File: src/rtl/pc_msg_parser_if.sv
// Host-command bus between the write FIFO, the parser and the command consumer.
// The master modport is the parser's view; the slave modport is the view of
// the surrounding logic (FIFO read side plus command consumer).
interface pc_msg_parser_if #(
  parameter int XB_SIZE = 32
);
  logic                   pc_msg_valid;
  logic [XB_SIZE-1:0]     pc_msg;
  logic                   pc_msg_ack;
  logic                   cmd_valid;
  logic                   cmd_ready;
  logic [3*XB_SIZE-1:0]   cmd;
  logic                   cmd_start;
  logic                   cmd_stop;
  logic                   frame_error;
  logic [15:0]            n_cmd;
  logic [7:0]             n_err;

  modport master (
    input  pc_msg_valid,
    input  pc_msg,
    output pc_msg_ack,
    output cmd_valid,
    input  cmd_ready,
    output cmd,
    output cmd_start,
    output cmd_stop,
    output frame_error,
    output n_cmd,
    output n_err
  );

  modport slave (
    output pc_msg_valid,
    output pc_msg,
    input  pc_msg_ack,
    input  cmd_valid,
    output cmd_ready,
    input  cmd,
    input  cmd_start,
    input  cmd_stop,
    input  frame_error,
    input  n_cmd,
    input  n_err
  );
endinterface

File: src/rtl/pc_msg_parser.sv
// Host command parser: pops 32-bit words from the FWFT write FIFO, frames them
// into 3-word commands (LSW first), tags each as START (non-zero) or STOP
// (all zero) and hands it to the consumer with a valid/ready handshake.
// A stalled partial command is dropped after TIMEOUT idle cycles so framing
// always recovers from a short host write.
module pc_msg_parser #(
  parameter int XB_SIZE = 32,
  parameter int TIMEOUT = 1024,
  parameter int DELAY   = 1
) (
  input  logic CLK,
  input  logic RESET,
  pc_msg_parser_if.master bus
);

  localparam int CMD_W  = 3 * XB_SIZE;
  localparam int IDLE_W = (TIMEOUT > 0) ? $clog2(TIMEOUT + 1) : 1;
  localparam logic [IDLE_W-1:0] IDLE_MAX = IDLE_W'(TIMEOUT);

  // DELAY is kept so existing instantiations still elaborate; registered
  // assignments here are zero-delay, so it only has to be non-negative.
  if (DELAY < 0) begin : g_delay_range
  end

  typedef enum logic [1:0] {
    S_W0   = 2'd0,
    S_W1   = 2'd1,
    S_W2   = 2'd2,
    S_HOLD = 2'd3
  } state_t;

  state_t              state_q;
  state_t              state_d;
  logic [XB_SIZE-1:0]  word0_q;
  logic [XB_SIZE-1:0]  word1_q;
  logic [CMD_W-1:0]    cmd_q;
  logic [CMD_W-1:0]    cmd_asm;
  logic                cmd_start_q;
  logic                cmd_stop_q;
  logic                frame_error_q;
  logic [15:0]         n_cmd_q;
  logic [7:0]          n_err_q;
  logic [IDLE_W-1:0]   idle_q;

  logic                ack_c;
  logic                cmd_valid_c;
  logic                in_wait;
  logic                timeout_hit;
  logic                handoff;

  // Idle counter step; holds at IDLE_MAX so it can never wrap.
  function automatic logic [IDLE_W-1:0] sat_inc_idle(input logic [IDLE_W-1:0] v);
    return (v == IDLE_MAX) ? v : v + IDLE_W'(1);
  endfunction

  // Error counter step; sticks at 255.
  function automatic logic [7:0] sat_inc8(input logic [7:0] v);
    return (v == 8'hff) ? v : v + 8'd1;
  endfunction

  // The word being accepted in W2 completes the command.
  assign cmd_asm = {bus.pc_msg, word1_q, word0_q};

  assign in_wait     = (state_q == S_W1) || (state_q == S_W2);
  // An accepted word always wins over an expiring idle count.
  assign timeout_hit = (TIMEOUT != 0) && in_wait && !ack_c && (idle_q == IDLE_MAX);
  assign handoff     = cmd_valid_c && bus.cmd_ready;

  // State register.
  always_ff @(posedge CLK) begin
    if (RESET) begin
      state_q <= S_W0;
    end else begin
      state_q <= state_d;
    end
  end

  // Next-state logic: three accepted words fill a command, then hold it
  // until the consumer takes it; a timeout abandons a partial command.
  always_comb begin
    state_d = state_q;
    case (state_q)
      S_W0: begin
        if (ack_c) state_d = S_W1;
      end
      S_W1: begin
        if (ack_c)            state_d = S_W2;
        else if (timeout_hit) state_d = S_W0;
      end
      S_W2: begin
        if (ack_c)            state_d = S_HOLD;
        else if (timeout_hit) state_d = S_W0;
      end
      S_HOLD: begin
        if (handoff) state_d = S_W0;
      end
      default: state_d = S_W0;
    endcase
  end

  // Outputs decoded from state: pop whenever a word slot is open, and
  // present the command for the whole time the FSM sits in HOLD.
  always_comb begin
    ack_c       = 1'b0;
    cmd_valid_c = 1'b0;
    ack_c       = bus.pc_msg_valid && (state_q != S_HOLD) && !RESET;
    cmd_valid_c = (state_q == S_HOLD);
  end

  // Word slots for the first two words; they need no reset because the
  // command register only samples them together with a fresh word2.
  always_ff @(posedge CLK) begin
    if (ack_c && (state_q == S_W0)) word0_q <= bus.pc_msg;
    if (ack_c && (state_q == S_W1)) word1_q <= bus.pc_msg;
  end

  // Command register and START/STOP tag, captured with word2.
  always_ff @(posedge CLK) begin
    if (RESET) begin
      cmd_q       <= '0;
      cmd_start_q <= 1'b0;
      cmd_stop_q  <= 1'b0;
    end else if (ack_c && (state_q == S_W2)) begin
      cmd_q       <= cmd_asm;
      cmd_stop_q  <= (cmd_asm == '0);
      cmd_start_q <= (cmd_asm != '0);
    end
  end

  // Inter-word idle counter; only runs while a command is partially built.
  always_ff @(posedge CLK) begin
    if (RESET) begin
      idle_q <= '0;
    end else if (ack_c || !in_wait || timeout_hit) begin
      idle_q <= '0;
    end else begin
      idle_q <= sat_inc_idle(idle_q);
    end
  end

  // Status: frame_error pulse, handoff count (wraps) and error count (sticks).
  always_ff @(posedge CLK) begin
    if (RESET) begin
      frame_error_q <= 1'b0;
      n_cmd_q       <= 16'd0;
      n_err_q       <= 8'd0;
    end else begin
      frame_error_q <= timeout_hit;
      if (handoff)     n_cmd_q <= n_cmd_q + 16'd1;
      if (timeout_hit) n_err_q <= sat_inc8(n_err_q);
    end
  end

  assign bus.pc_msg_ack  = ack_c;
  assign bus.cmd_valid   = cmd_valid_c;
  assign bus.cmd         = cmd_q;
  assign bus.cmd_start   = cmd_start_q;
  assign bus.cmd_stop    = cmd_stop_q;
  assign bus.frame_error = frame_error_q;
  assign bus.n_cmd       = n_cmd_q;
  assign bus.n_err       = n_err_q;

endmodule

File: src/flat_wrapper.sv
// flat-port wrapper written by rule: the top's interface ports become plain ports
module pc_msg_parser_flat 
#(
  parameter int XB_SIZE = 32,
  parameter int TIMEOUT = 1024,
  parameter int DELAY   = 1
)
  (CLK, RESET, bus_pc_msg_valid, bus_pc_msg, bus_pc_msg_ack, bus_cmd_valid, bus_cmd_ready, bus_cmd, bus_cmd_start, bus_cmd_stop, bus_frame_error, bus_n_cmd, bus_n_err);
  pc_msg_parser_if #(.XB_SIZE(XB_SIZE)) bus_i ();
  input  logic CLK;
  input  logic RESET;
  input wire logic [$bits(bus_i.pc_msg_valid)-1:0] bus_pc_msg_valid;
  input wire logic [$bits(bus_i.pc_msg)-1:0] bus_pc_msg;
  output wire logic [$bits(bus_i.pc_msg_ack)-1:0] bus_pc_msg_ack;
  output wire logic [$bits(bus_i.cmd_valid)-1:0] bus_cmd_valid;
  input wire logic [$bits(bus_i.cmd_ready)-1:0] bus_cmd_ready;
  output wire logic [$bits(bus_i.cmd)-1:0] bus_cmd;
  output wire logic [$bits(bus_i.cmd_start)-1:0] bus_cmd_start;
  output wire logic [$bits(bus_i.cmd_stop)-1:0] bus_cmd_stop;
  output wire logic [$bits(bus_i.frame_error)-1:0] bus_frame_error;
  output wire logic [$bits(bus_i.n_cmd)-1:0] bus_n_cmd;
  output wire logic [$bits(bus_i.n_err)-1:0] bus_n_err;
  assign bus_i.pc_msg_valid = bus_pc_msg_valid;
  assign bus_i.pc_msg = bus_pc_msg;
  assign bus_pc_msg_ack = bus_i.pc_msg_ack;
  assign bus_cmd_valid = bus_i.cmd_valid;
  assign bus_i.cmd_ready = bus_cmd_ready;
  assign bus_cmd = bus_i.cmd;
  assign bus_cmd_start = bus_i.cmd_start;
  assign bus_cmd_stop = bus_i.cmd_stop;
  assign bus_frame_error = bus_i.frame_error;
  assign bus_n_cmd = bus_i.n_cmd;
  assign bus_n_err = bus_i.n_err;
  pc_msg_parser #(.XB_SIZE(XB_SIZE), .TIMEOUT(TIMEOUT), .DELAY(DELAY)) u_core (.CLK(CLK), .RESET(RESET), .bus(bus_i));
endmodule
File: config.mk
export PLATFORM = ihp-sg13g2
export DESIGN_NAME = pc_msg_parser_flat
export DESIGN_NICKNAME = d
export VERILOG_FILES = /design/src/rtl/pc_msg_parser_if.sv /design/src/rtl/pc_msg_parser.sv /design/src/flat_wrapper.sv
export SDC_FILE = /design/constraint.sdc
export NUM_CORES = 1
export LEC_CHECK = 0
export ABC_AREA = 1
export BUFFER_PORTS_ARGS = -buffer_cell sg13g2_buf_2
export CORE_AREA = 22 22 264 291
export DETAILED_ROUTE_END_ITERATION = 8
export DIE_AREA = 0 0 286 313
export SLEW_MARGIN = 15
export SYNTH_ARGS = -nofsm -noshare
export SYNTH_HDL_FRONTEND = slang
export SYNTH_SLANG_ARGS = --single-unit
File: constraint.sdc
create_clock -name CLK -period 2.6 [get_ports CLK]
set_input_delay 0.52 -clock CLK [delete_from_list [all_inputs] [get_ports CLK]]
set_output_delay 0.52 -clock CLK [all_outputs]
set_load 0.01 [all_outputs]
==> results.rst, run 1 <==
.. list-table::
   :header-rows: 1

   * - Metric
     - Value
   * - Chip Width
     - 286 um
   * - Number of placed cells counting well taps
     - 1258
   * - P&R area growth vs syn
     - 30.5%
   * - Finish-stage setup viols
     - 0
   * - Via count of the first global-routing pass
     - 7274
   * - Total CTS buffers
     - 49
   * - Fraction of final layout cells sized beyond drive strength 1
     - 17.1%
   * - Synth warnings
     - 1
   * - Grt Metal3 use
     - 8.08%
   * - Grt Metal2 use
     - 13.8%
   * - Die Area
     - 0.0895 sq mm
   * - Number of cells in the finished layout apart from fillers
     - 1315
   * - Slowest CP cell
     - sg13g2_nor4_1
   * - Number of hold violations in the final report
     - 0
   * - Final routed wirelength across all metal layers
     - 36400 um
   * - Number of optimization iterations in the first detailed-route pass
     - 4
   * - Vias per Instance
     - 5.32
   * - Sequential standard cell area
     - 0.00980 sq mm
   * - Floorplan die height
     - 313 um
   * - Cells along the critical path
     - buf_2 -> nor4_1 -> nand4_1 -> nor4_1 -> a21o_1 -> nor2b_1
   * - Final cycle utilization of the critical path
     - 65.3%
   * - Transition time at the pin with the least slew margin
     - 0.451 ns
   * - Global routing's busiest layer
     - Metal2
   * - Synthesized instance count
     - 873
   * - Dpl hpwl
     - 30200 um
   * - Cts repair resizes
     - 0
   * - Main area contributors after synthesis
     - sg13g2_dfrbpq_1, sg13g2_o21ai_1, sg13g2_a21oi_1
   * - Synth Cell Area
     - 0.0152 sq mm
   * - Cell type contributing the most total cell area after synthesis
     - sg13g2_dfrbpq_1
   * - Count of buffers added by post-CTS timing repair for setup
     - 0
   * - Global placer's final weighted congestion
     - 0.534
   * - Fraction of the yosys area taken by sequential cells
     - 64.3%
   * - Slew Limit Fails
     - 0
   * - Worst setup path class
     - input port to flip-flop
   * - Overall Global Routing Usage
     - 5.39%
   * - Peak Freq
     - 589 MHz
   * - Failing checks
     - fanout limit
   * - Metal3 WL
     - 15300 um
   * - Number of max-fanout violations in the final report
     - 1
   * - Worst Skew
     - 0.0145 ns
   * - Post-route DRC
     - 0
   * - RSZ-0062 raised after global routing
     - no
   * - Sink count of the clock tree
     - 200
   * - Type of element launching the critical path
     - input port
   * - Clock tree root driver cell
     - sg13g2_buf_8
   * - Multi-input gate area in the final layout
     - 0.00436 sq mm
   * - Antenna diode instance count
     - 0
   * - MaxCap Viol Count
     - 0
   * - TritonCTS clock tree
     - built
   * - Synth Register Bits
     - 200
   * - Clock latency on the worst-skew pair
     - 0.38 ns
   * - Final cell utilization of the core
     - 31.1%
   * - Maximum number of pins on one net before global-route repair
     - 17
   * - VDD IR-drop max
     - 0.0134 V
   * - Net total in the final layout
     - 1345
   * - Count of nets left with antenna violations after detail routing
     - 0
   * - Commonest cells after routing, fill and taps aside
     - sg13g2_dfrbpq_1, sg13g2_tiehi, sg13g2_buf_2
   * - Clock Tree Buf Depth
     - 3
   * - Clock slew at reported path FFs
     - 0.03 ns
   * - Shortest period the worst path allows
     - 1.70 ns
   * - H-tree lvl count
     - 5
   * - N_taps
     - 0
   * - Worst slew margin relative to its limit
     - 82.0%
   * - Worst path most repeated cell
     - sg13g2_nor4_1
   * - Row count
     - 70
   * - I/O pin cnt
     - 161
   * - Antenna violations before repair
     - 0
   * - Power Dens Cells
     - 397 mW/mm^2
   * - First-pass GRT wire length
     - 53600 um
   * - Fraction of post-synthesis cell area in the top cell type by area
     - 64.3%
   * - Number of distinct library cell variants in the gate-level netlist after synthesis
     - 28
   * - Critical path data required time
     - 2.85 ns
   * - GRT Residual Overflow
     - 0
   * - Largest stage delay on the critical path
     - 0.42 ns
   * - Total Metal4 wirelength after detailed routing
     - 1140 um
   * - Global routing usage on Metal4
     - 0.318%
   * - Metal2 wire length
     - 20000 um
   * - Filler Cells Inserted
     - 4262
   * - DRC violation total after the first TritonRoute iteration
     - 444
   * - Total negative setup slack
     - 0 ns
   * - Static Leakage
     - 2.85 uW
   * - Post-detailed-route wirelength per cell
     - 27.7 um
   * - Core Footprint
     - 0.0640 sq mm
   * - Number of buffers inserted by hold repair at cts
     - 0
   * - Tot Pwr
     - 7900 uW
   * - Critical Path Sink Type
     - flip-flop
   * - Post-Synthesis Mean Instance Area
     - 17.5 sq um
   * - Initial cell density of the core
     - 23.8%
   * - Via count
     - 6998
   * - Worst Path Max Fanout
     - 3
   * - Status
     - complete, but fails checks
   * - Count of input and output buffers
     - 160
   * - Arr. time, crit path
     - 1.95 ns
   * - Worst Hold Class
     - flip-flop to flip-flop
[registers in the layout, indices dropped and copies added (netlist names)]
| signal | cells |
|---|---|
| u_core.bus.cmd | 96 |
| u_core.bus.cmd_start | 1 |
| u_core.bus.cmd_stop | 1 |
| u_core.bus.frame_error | 1 |
| u_core.bus.n_cmd | 16 |
| u_core.bus.n_err | 8 |
| u_core.idle_q | 11 |
| u_core.state_q | 2 |
| u_core.word0_q | 32 |
| u_core.word1_q | 32 |
[power breakdown]
group	internal, uW	switching, uW
clock	1840	930
combinational	153	295
sequential	4560	116
total	6550	1340
[logic make-up (layout without fill, tap and decap cells)]
group	after synthesis	in the layout	synth area share, %
xor gates and xnor gates	1	1	0.0953
AOI/OAI and AO/OA	271	271	16.2
buffers and inverters	179	422	7.04
DFF	200	200	64.3
other	1	200	0.0476
and+or+nand+nor	221	221	12.3
[path summary, 6_finish.rpt]
check                                 startpoint                  end  slack [ns]  cells past startpoint
worst min-delay path            u_core.idle_q[0]     u_core.idle_q[0]        0.27                      1
worst max register to register  u_core.idle_q[0]  u_core.bus.n_err[4]        0.91                     10
worst max-delay path              bus_pc_msg[24]  u_core.bus.cmd_stop        0.90                      6
worst min register to register  u_core.idle_q[0]     u_core.idle_q[0]        0.27                      1
[routing by layer]
layer	vias up	part of all wire [%]
Metal1	3733	-
Metal2	3145	55
Metal3	120	42
Metal4	0	3.1
Metal5	-	0
[cell type report]
class                           instances  share of cell area, %
Inverter                              128                   3.51
Timing Repair Buffer                  237                   10.2
Clock buffer                           49                   7.57
Tie cell                              200                   7.30
Multi-Input combinational cell        493                   21.9
Clock inverter                          8                  0.219
Sequential cell                       200                   49.3
[critical path, delay by kind of cell]
kind | cells | cell delay [ns]
simple gates | 4 | 1.12
buf+inv | 1 | 0.08
compound gates | 1 | 0.22
[per-stage QoR]
stage | setup WS (ns) | cell area [sq um] | hold WS [ns]
finish | 0.903 | 19900 | 0.273
global route | 0.618 | 19900 | 0.276
CTS | 0.799 | 19900 | 0.257
detailed placement | 0.404 | 18300 | 0.268
global placement | 0.388 | 18300 | 0.261
floorplan | 0.919 | 16700 | 0.246
[synthesized netlist by cell type]
master and instances:
sg13g2_dfrbpq_1 200, sg13g2_o21ai_1 163, sg13g2_inv_1 127, sg13g2_a21oi_1 105, sg13g2_nand2_1 82, sg13g2_buf_1 49, sg13g2_nor2_1 46, sg13g2_nor3_1 33
sg13g2_nor4_1 25, sg13g2_nand4_1 8, sg13g2_nor2b_1 7, sg13g2_nand3_1 6, sg13g2_and2_1 3, sg13g2_buf_2 2, sg13g2_nand2_2 2, sg13g2_nor2_2 2
sg13g2_nor3_2 2, sg13g2_a21o_1 1, sg13g2_a21oi_2 1, sg13g2_a221oi_1 1, sg13g2_and3_1 1, sg13g2_inv_2 1, sg13g2_nand2b_1 1, sg13g2_nand2b_2 1
sg13g2_nand3b_1 1, sg13g2_nor2b_2 1, sg13g2_tiehi 1, sg13g2_xnor2_1 1
No activity file was read; power rests on OpenSTA's default activity.
==> run 2: changes to the inputs <==
==> constraint.sdc (replaced) <==
create_clock -name CLK -period 1.7 [get_ports CLK]
set_input_delay 0.34 -clock CLK [delete_from_list [all_inputs] [get_ports CLK]]
set_output_delay 0.34 -clock CLK [all_outputs]
set_load 0.01 [all_outputs]
==> results.rst, run 2 (synthesis gave the netlist of run 1 again) <==
.. list-table::
   :header-rows: 1

   * - Metric
     - Value
   * - Largest stage delay on the critical path
     - 0.25 ns (-0.17 ns)
   * - Metal3 WL
     - 15500 um (+1.7%)
   * - Sink count of the clock tree
     - 200 (unchanged)
   * - Power Dens Cells
     - 602 mW/mm^2 (+52%)
   * - Global placer's final weighted congestion
     - 0.516 (-3.4%)
   * - P&R area growth vs syn
     - 32.1%
   * - Floorplan die height
     - 313 um (unchanged)
   * - WP buf/inv
     - 1 (unchanged)
   * - Initial cell density of the core
     - 23.8% (unchanged)
   * - H-tree lvl count
     - 5 (unchanged)
   * - DRC violation total after the first TritonRoute iteration
     - 464 (+4.5%)
   * - Pre-CTS setup slack
     - 0.0452 ns (-0.359 ns)
   * - Net total in the final layout
     - 1368 (+1.7%)
   * - Chip Width
     - 286 um (unchanged)
   * - Clock latency on the worst-skew pair
     - 0.38 ns (about the same)
   * - GRT Residual Overflow
     - 0 (unchanged)
   * - Static Leakage
     - 2.83 uW (-0.41%)
   * - Top Family by Delay on Critical Path
     - simple AND/OR/NAND/NOR gates
   * - Clock slew at reported path FFs
     - 0.03 ns (about the same)
   * - First-pass GRT wire length
     - 54400 um (+1.5%)
   * - Metal2 wire length
     - 20200 um (+0.76%)
   * - Via count of the first global-routing pass
     - 7255 (-0.26%)
   * - Total Metal4 wirelength after detailed routing
     - 1680 um (+47%)
   * - I/O pin cnt
     - 161 (unchanged)
   * - Critical Path Sink Type
     - flip-flop
   * - Post-detailed-route wirelength per cell
     - 27.9 um (+0.83%)
   * - Worst Hold Class
     - input port to flip-flop
   * - Worst Skew
     - 0.0115 ns (-0.00293 ns)
   * - Fraction of final layout cells sized beyond drive strength 1
     - 17.6% (+0.45 points)
   * - Largest register FFs
     - 96 (unchanged)
   * - Slowest CP cell
     - sg13g2_nor4_1
   * - Antenna diode instance count
     - 0 (unchanged)
   * - Maximum number of pins on one net before global-route repair
     - 17 (unchanged)
   * - Final routed wirelength across all metal layers
     - 37400 um (+2.6%)
   * - VDD IR-drop max
     - 0.00900 V (-33%)
   * - Count of buffers added by post-CTS timing repair for setup
     - 0 (unchanged)
   * - Post-layout worst setup margin
     - 0.217 ns (-0.686 ns)
   * - Finish-stage setup viols
     - 0 (unchanged)
   * - Worst slew margin relative to its limit
     - 86.3% (+4.3 points)
   * - Worst Path Max Fanout
     - 4 (+1)
   * - Count of nets left with antenna violations after detail routing
     - 0 (unchanged)
   * - Core Footprint
     - 0.0640 sq mm (unchanged)
   * - TritonCTS clock tree
     - built
   * - Commonest cells after routing, fill and taps aside
     - sg13g2_dfrbpq_1, sg13g2_tiehi, sg13g2_buf_2
   * - Arr. time, crit path
     - 1.72 ns (-0.23 ns)
   * - Shortest period the worst path allows
     - 1.48 ns
   * - Cts repair resizes
     - 0 (unchanged)
   * - Type of element launching the critical path
     - flip-flop
   * - Total negative setup slack
     - 0 ns (unchanged)
   * - Count of input and output buffers
     - 160 (unchanged)
   * - RSZ-0062 raised after global routing
     - no
   * - Number of max-fanout violations in the final report
     - 1 (unchanged)
   * - Antenna violations before repair
     - 0 (unchanged)
   * - Worst setup path class
     - flip-flop to flip-flop
   * - MaxCap Viol Count
     - 0 (unchanged)
   * - Slew Limit Fails
     - 0 (unchanged)
   * - Clock Tree Buf Depth
     - 3 (unchanged)
   * - Post-route DRC
     - 0 (unchanged)
   * - Failing checks
     - fanout limit
   * - Total CTS buffers
     - 49 (unchanged)
   * - Transition time at the pin with the least slew margin
     - 0.343 ns (-0.108 ns)
   * - Cells along the critical path
     - nor2_1 -> nand3_1 -> nor4_1 -> nand2_2 -> a21oi_2 -> nor2b_1 -> inv_1 -> nor3_1 -> nor2_1 -> nor3_1
   * - Dpl hpwl
     - 30800 um (+1.9%)
   * - N_taps
     - 0 (unchanged)
   * - Number of hold violations in the final report
     - 0 (unchanged)
   * - Vias per Instance
     - 5.41 (+1.6%)
   * - Number of placed cells counting well taps
     - 1281 (+1.8%)
   * - Number of optimization iterations in the first detailed-route pass
     - 5 (+1)
   * - Row count
     - 70 (unchanged)
   * - Via count
     - 7236 (+3.4%)
   * - Clock tree root driver cell
     - sg13g2_buf_8
   * - Number of buffers inserted by hold repair at cts
     - 0 (unchanged)
   * - Status
     - complete, but fails checks
   * - Number of cells in the finished layout apart from fillers
     - 1338 (+1.7%)
   * - Worst Hold Margin
     - 0.138 ns (-0.134 ns)
   * - Peak Freq
     - 674 MHz
   * - Die Area
     - 0.0895 sq mm (unchanged)
   * - Overall Global Routing Usage
     - 5.48% (+0.090 points)
   * - Critical path data required time
     - 1.94 ns (-0.91 ns)
   * - Final cycle utilization of the critical path
     - 87.2%
==> run 2: final timing paths <==
| check | from | to | slack [ns] | depth (start not counted) |
|---|---|---|---|---|
| max | u_core.idle_q[0] | u_core.bus.n_err[4] | 0.22 | 10 |
| min | RESET | u_core.state_q[1] | 0.14 | 2 |
| max reg2reg | u_core.idle_q[0] | u_core.bus.n_err[4] | 0.22 | 10 |
| min reg2reg | u_core.idle_q[0] | u_core.idle_q[0] | 0.27 | 1 |
==> run 2: area by class of cell <==
class	count	area, sq um
Fill cell	4250	43900
Sequential cell	200	9800
Multi-Input combinational cell	493	4360
Timing Repair Buffer	260	2270
Clock buffer	49	1500
Tie cell	200	1450
Inverter	128	699
Clock inverter	8	43.5
==> run 2: metal layers <==
metal / up-vias / share of wire (%) / GRT usage (%)
Metal5: - / 0 / 0
Metal3: 171 / 42 / 8.16
Metal2: 3268 / 54 / 13.9
Metal4: 0 / 4.5 / 0.452
Metal1: 3797 / - / -
==> run 2: report_power, final <==
part / switching, uW / total, uW / internal [uW]
combinational: 459 / 704 / 245
clock: 1450 / 4260 / 2810
sequential: 175 / 7150 / 6980
==> run 2: per-stage QoR <==
step | util (%) | cell area [sq um] | total power, uW
2_1_floorplan | - | 16700 | 7590
3_3_place_gp | 29.0 | 18600 | 7890
3_5_place_dp | 29.0 | 18600 | 7910
4_1_cts | 31.4 | 20100 | 12200
5_1_grt | 31.4 | 20100 | 12500
6_report | 31.4 | 20100 | 12100
==> run 3: changes to the inputs <==
--- a/config.mk
+++ b/config.mk
@@ -10,6 +10,7 @@
 export CORE_AREA = 22 22 264 291
 export DETAILED_ROUTE_END_ITERATION = 8
 export DIE_AREA = 0 0 286 313
+export PLACE_DENSITY = 0.53
 export SLEW_MARGIN = 15
 export SYNTH_ARGS = -nofsm -noshare
 export SYNTH_HDL_FRONTEND = slang
==> results.rst, run 3 (synthesis gave the netlist of run 1 again) <==
.. list-table::
   :header-rows: 1

   * - Metric
     - Value
   * - Die Area
     - 0.0895 sq mm (unchanged)
   * - Post-route DRC
     - 0 (unchanged)
   * - Sink count of the clock tree
     - 200 (unchanged)
   * - Final routed wirelength across all metal layers
     - 36200 um (-3.2%)
   * - Tot Pwr
     - 12100 uW (-0.20%)
   * - Failing checks
     - fanout limit
   * - Number of optimization iterations in the first detailed-route pass
     - 4 (-1)
   * - Row count
     - 70 (unchanged)
   * - Type of element launching the critical path
     - flip-flop
   * - I/O pin cnt
     - 161 (unchanged)
   * - Count of input and output buffers
     - 160 (unchanged)
   * - Power Dens Cells
     - 602 mW/mm^2 (about the same)
   * - Number of buffers inserted by hold repair at cts
     - 0 (unchanged)
   * - P&R area growth vs syn
     - 32.0%
   * - VDD IR-drop max
     - 0.0234 V (+160%)
   * - Global placer's final weighted congestion
     - 0.511 (-0.99%)
   * - Multi-input gate area in the final layout
     - 0.00437 sq mm (+0.25%)
   * - Pre-CTS setup slack
     - -0.213 ns (-0.259 ns)
   * - Metal3 WL
     - 15600 um (+0.39%)
   * - Peak Freq
     - 690 MHz (+2.3%)
   * - Overall Global Routing Usage
     - 5.38% (-0.093 points)
   * - Filler Cells Inserted
     - 4296 (+1.1%)
   * - Post-detailed-route wirelength per cell
     - 27.1 um (-3.1%)
   * - N_taps
     - 0 (unchanged)
   * - Antenna violations before repair
     - 0 (unchanged)
   * - Total CTS buffers
     - 49 (unchanged)
   * - Sequential standard cell area
     - 0.00980 sq mm (unchanged)
   * - Number of cells in the finished layout apart from fillers
     - 1336 (-0.15%)
   * - Metal2 wire length
     - 19900 um (-1.5%)
   * - Worst setup path class
     - flip-flop to flip-flop
   * - H-tree lvl count
     - 5 (unchanged)
   * - Transition time at the pin with the least slew margin
     - 0.384 ns (+0.0418 ns)
   * - Maximum number of pins on one net before global-route repair
     - 17 (unchanged)
   * - Core Footprint
     - 0.0640 sq mm (unchanged)
   * - MaxCap Viol Count
     - 0 (unchanged)
   * - Final cycle utilization of the critical path
     - 85.3% (-2.0 points)
   * - Total Metal4 wirelength after detailed routing
     - 656 um (-61%)
   * - Clock latency on the worst-skew pair
     - 0.38 ns (about the same)
   * - Critical Path Sink Type
     - flip-flop
   * - Shortest period the worst path allows
     - 1.45 ns (-0.0337 ns)
   * - Number of placed cells counting well taps
     - 1279 (-0.16%)
   * - First-pass GRT wire length
     - 53500 um (-1.6%)
   * - Net total in the final layout
     - 1366 (-0.15%)
   * - DRC violation total after the first TritonRoute iteration
     - 352 (-24%)
   * - Via count of the first global-routing pass
     - 7318 (+0.87%)
   * - Antenna diode instance count
     - 0 (unchanged)
   * - Floorplan die height
     - 313 um (unchanged)
   * - Critical path data required time
     - 1.94 ns (about the same)
   * - Initial cell density of the core
     - 23.8% (unchanged)
   * - RSZ-0062 raised after global routing
     - no
   * - Via count
     - 6921 (-4.4%)
   * - Clock tree root driver cell
     - sg13g2_buf_8
   * - Arr. time, crit path
     - 1.69 ns (-0.03 ns)
   * - Worst Path Max Fanout
     - 6 (+2)
   * - Post-layout worst setup margin
     - 0.251 ns (+0.0337 ns)
   * - Vias per Instance
     - 5.18 (-4.2%)
   * - Fraction of final layout cells sized beyond drive strength 1
     - 17.4% (-0.20 points)
   * - Worst Hold Class
     - input port to flip-flop
   * - Finish-stage setup viols
     - 0 (unchanged)
   * - Static Leakage
     - 2.82 uW (-0.37%)
   * - Worst Skew
     - 0.00603 ns (-0.00551 ns)
   * - Number of max-fanout violations in the final report
     - 1 (unchanged)
   * - Status
     - complete, but fails checks
   * - Slew Limit Fails
     - 0 (unchanged)
   * - Largest register FFs
     - 96 (unchanged)
   * - Commonest cells after routing, fill and taps aside
     - sg13g2_dfrbpq_1, sg13g2_tiehi, sg13g2_buf_2
   * - Dpl hpwl
     - 30000 um (-2.6%)
   * - Clock slew at reported path FFs
     - 0.03 ns (about the same)
   * - Clock Tree Buf Depth
     - 3 (unchanged)
   * - GRT Residual Overflow
     - 0 (unchanged)
   * - Count of nets left with antenna violations after detail routing
     - 0 (unchanged)
   * - TritonCTS clock tree
     - built
   * - Worst slew margin relative to its limit
     - 84.7% (-1.7 points)
   * - Chip Width
     - 286 um (unchanged)
   * - Total negative setup slack
     - 0 ns (unchanged)
   * - Number of hold violations in the final report
     - 0 (unchanged)
==> run 3: cell count changes in the layout (fill, tap and decap cells not counted) <==
cell	before	now
sg13g2_buf_1	84	86
sg13g2_buf_2	169	167
sg13g2_buf_4	4	2
sg13g2_nor4_1	25	24
sg13g2_nor4_2	0	1
==> run 3: worst paths after layout <==
check               startpoint             endpoint  slack [ns]  cells after the start
max          u_core.state_q[0]  u_core.bus.n_err[4]        0.25                     10
min             bus_pc_msg[28]   u_core.word1_q[28]        0.14                      3
max reg2reg  u_core.state_q[0]  u_core.bus.n_err[4]        0.25                     10
min reg2reg   u_core.idle_q[0]     u_core.idle_q[0]        0.27                      1
==> run 3: final cells by class <==
cell class              instances  area share, %
tie cells                     200           7.22
clock inverters                 8          0.217
inverters                     128           3.47
flip-flops and latches        200           48.7
clock buffers                  49           7.48
multi-input cells             493           21.7
repair buffers                258           11.1
==> run 3: power by group <==
| group | internal [uW] | total [uW] | switching [uW] |
|---|---|---|---|
| Clock | 2810 | 4250 | 1440 |
| Combinational | 242 | 690 | 447 |
| Sequential | 6980 | 7160 | 178 |
==> run 3: critical path: stages (launching register included) <==
cell             delay, ns
sg13g2_dfrbpq_1       0.22
sg13g2_nand2_1        0.07
sg13g2_inv_1          0.09
sg13g2_nor3_1         0.23
sg13g2_nand2_2        0.11
sg13g2_a21oi_2        0.11
sg13g2_nor2b_1        0.16
sg13g2_inv_1          0.06
sg13g2_nor3_1         0.12
sg13g2_nor2_1         0.06
sg13g2_nor3_1         0.08
==> run 3: per-stage QoR <==
step	hold WS (ns)	utilization [%]	area (sq um)
floorplan	0.246	-	16700
global placement	0.265	29.0	18500
detailed placement	0.264	29.0	18500
CTS	0.122	31.4	20100
global route	0.116	31.4	20100
finish	0.143	31.4	20100
==> run 3: routing by layer <==
| layer | share of wire [%] | GRT usage, % |
|---|---|---|
| Metal5 | 0.17 | 0 |
| Metal4 | 1.8 | 0.0577 |
| Metal3 | 43 | 8.40 |
| Metal2 | 55 | 13.6 |
==> run 3: repair_timing <==
action / CTS / global route
setup endpoints to repair: 0 / 1
gates resized for setup: 0 / 1
setup buffers: 0 / 0
endpoints found under the hold margin: 0 / 0
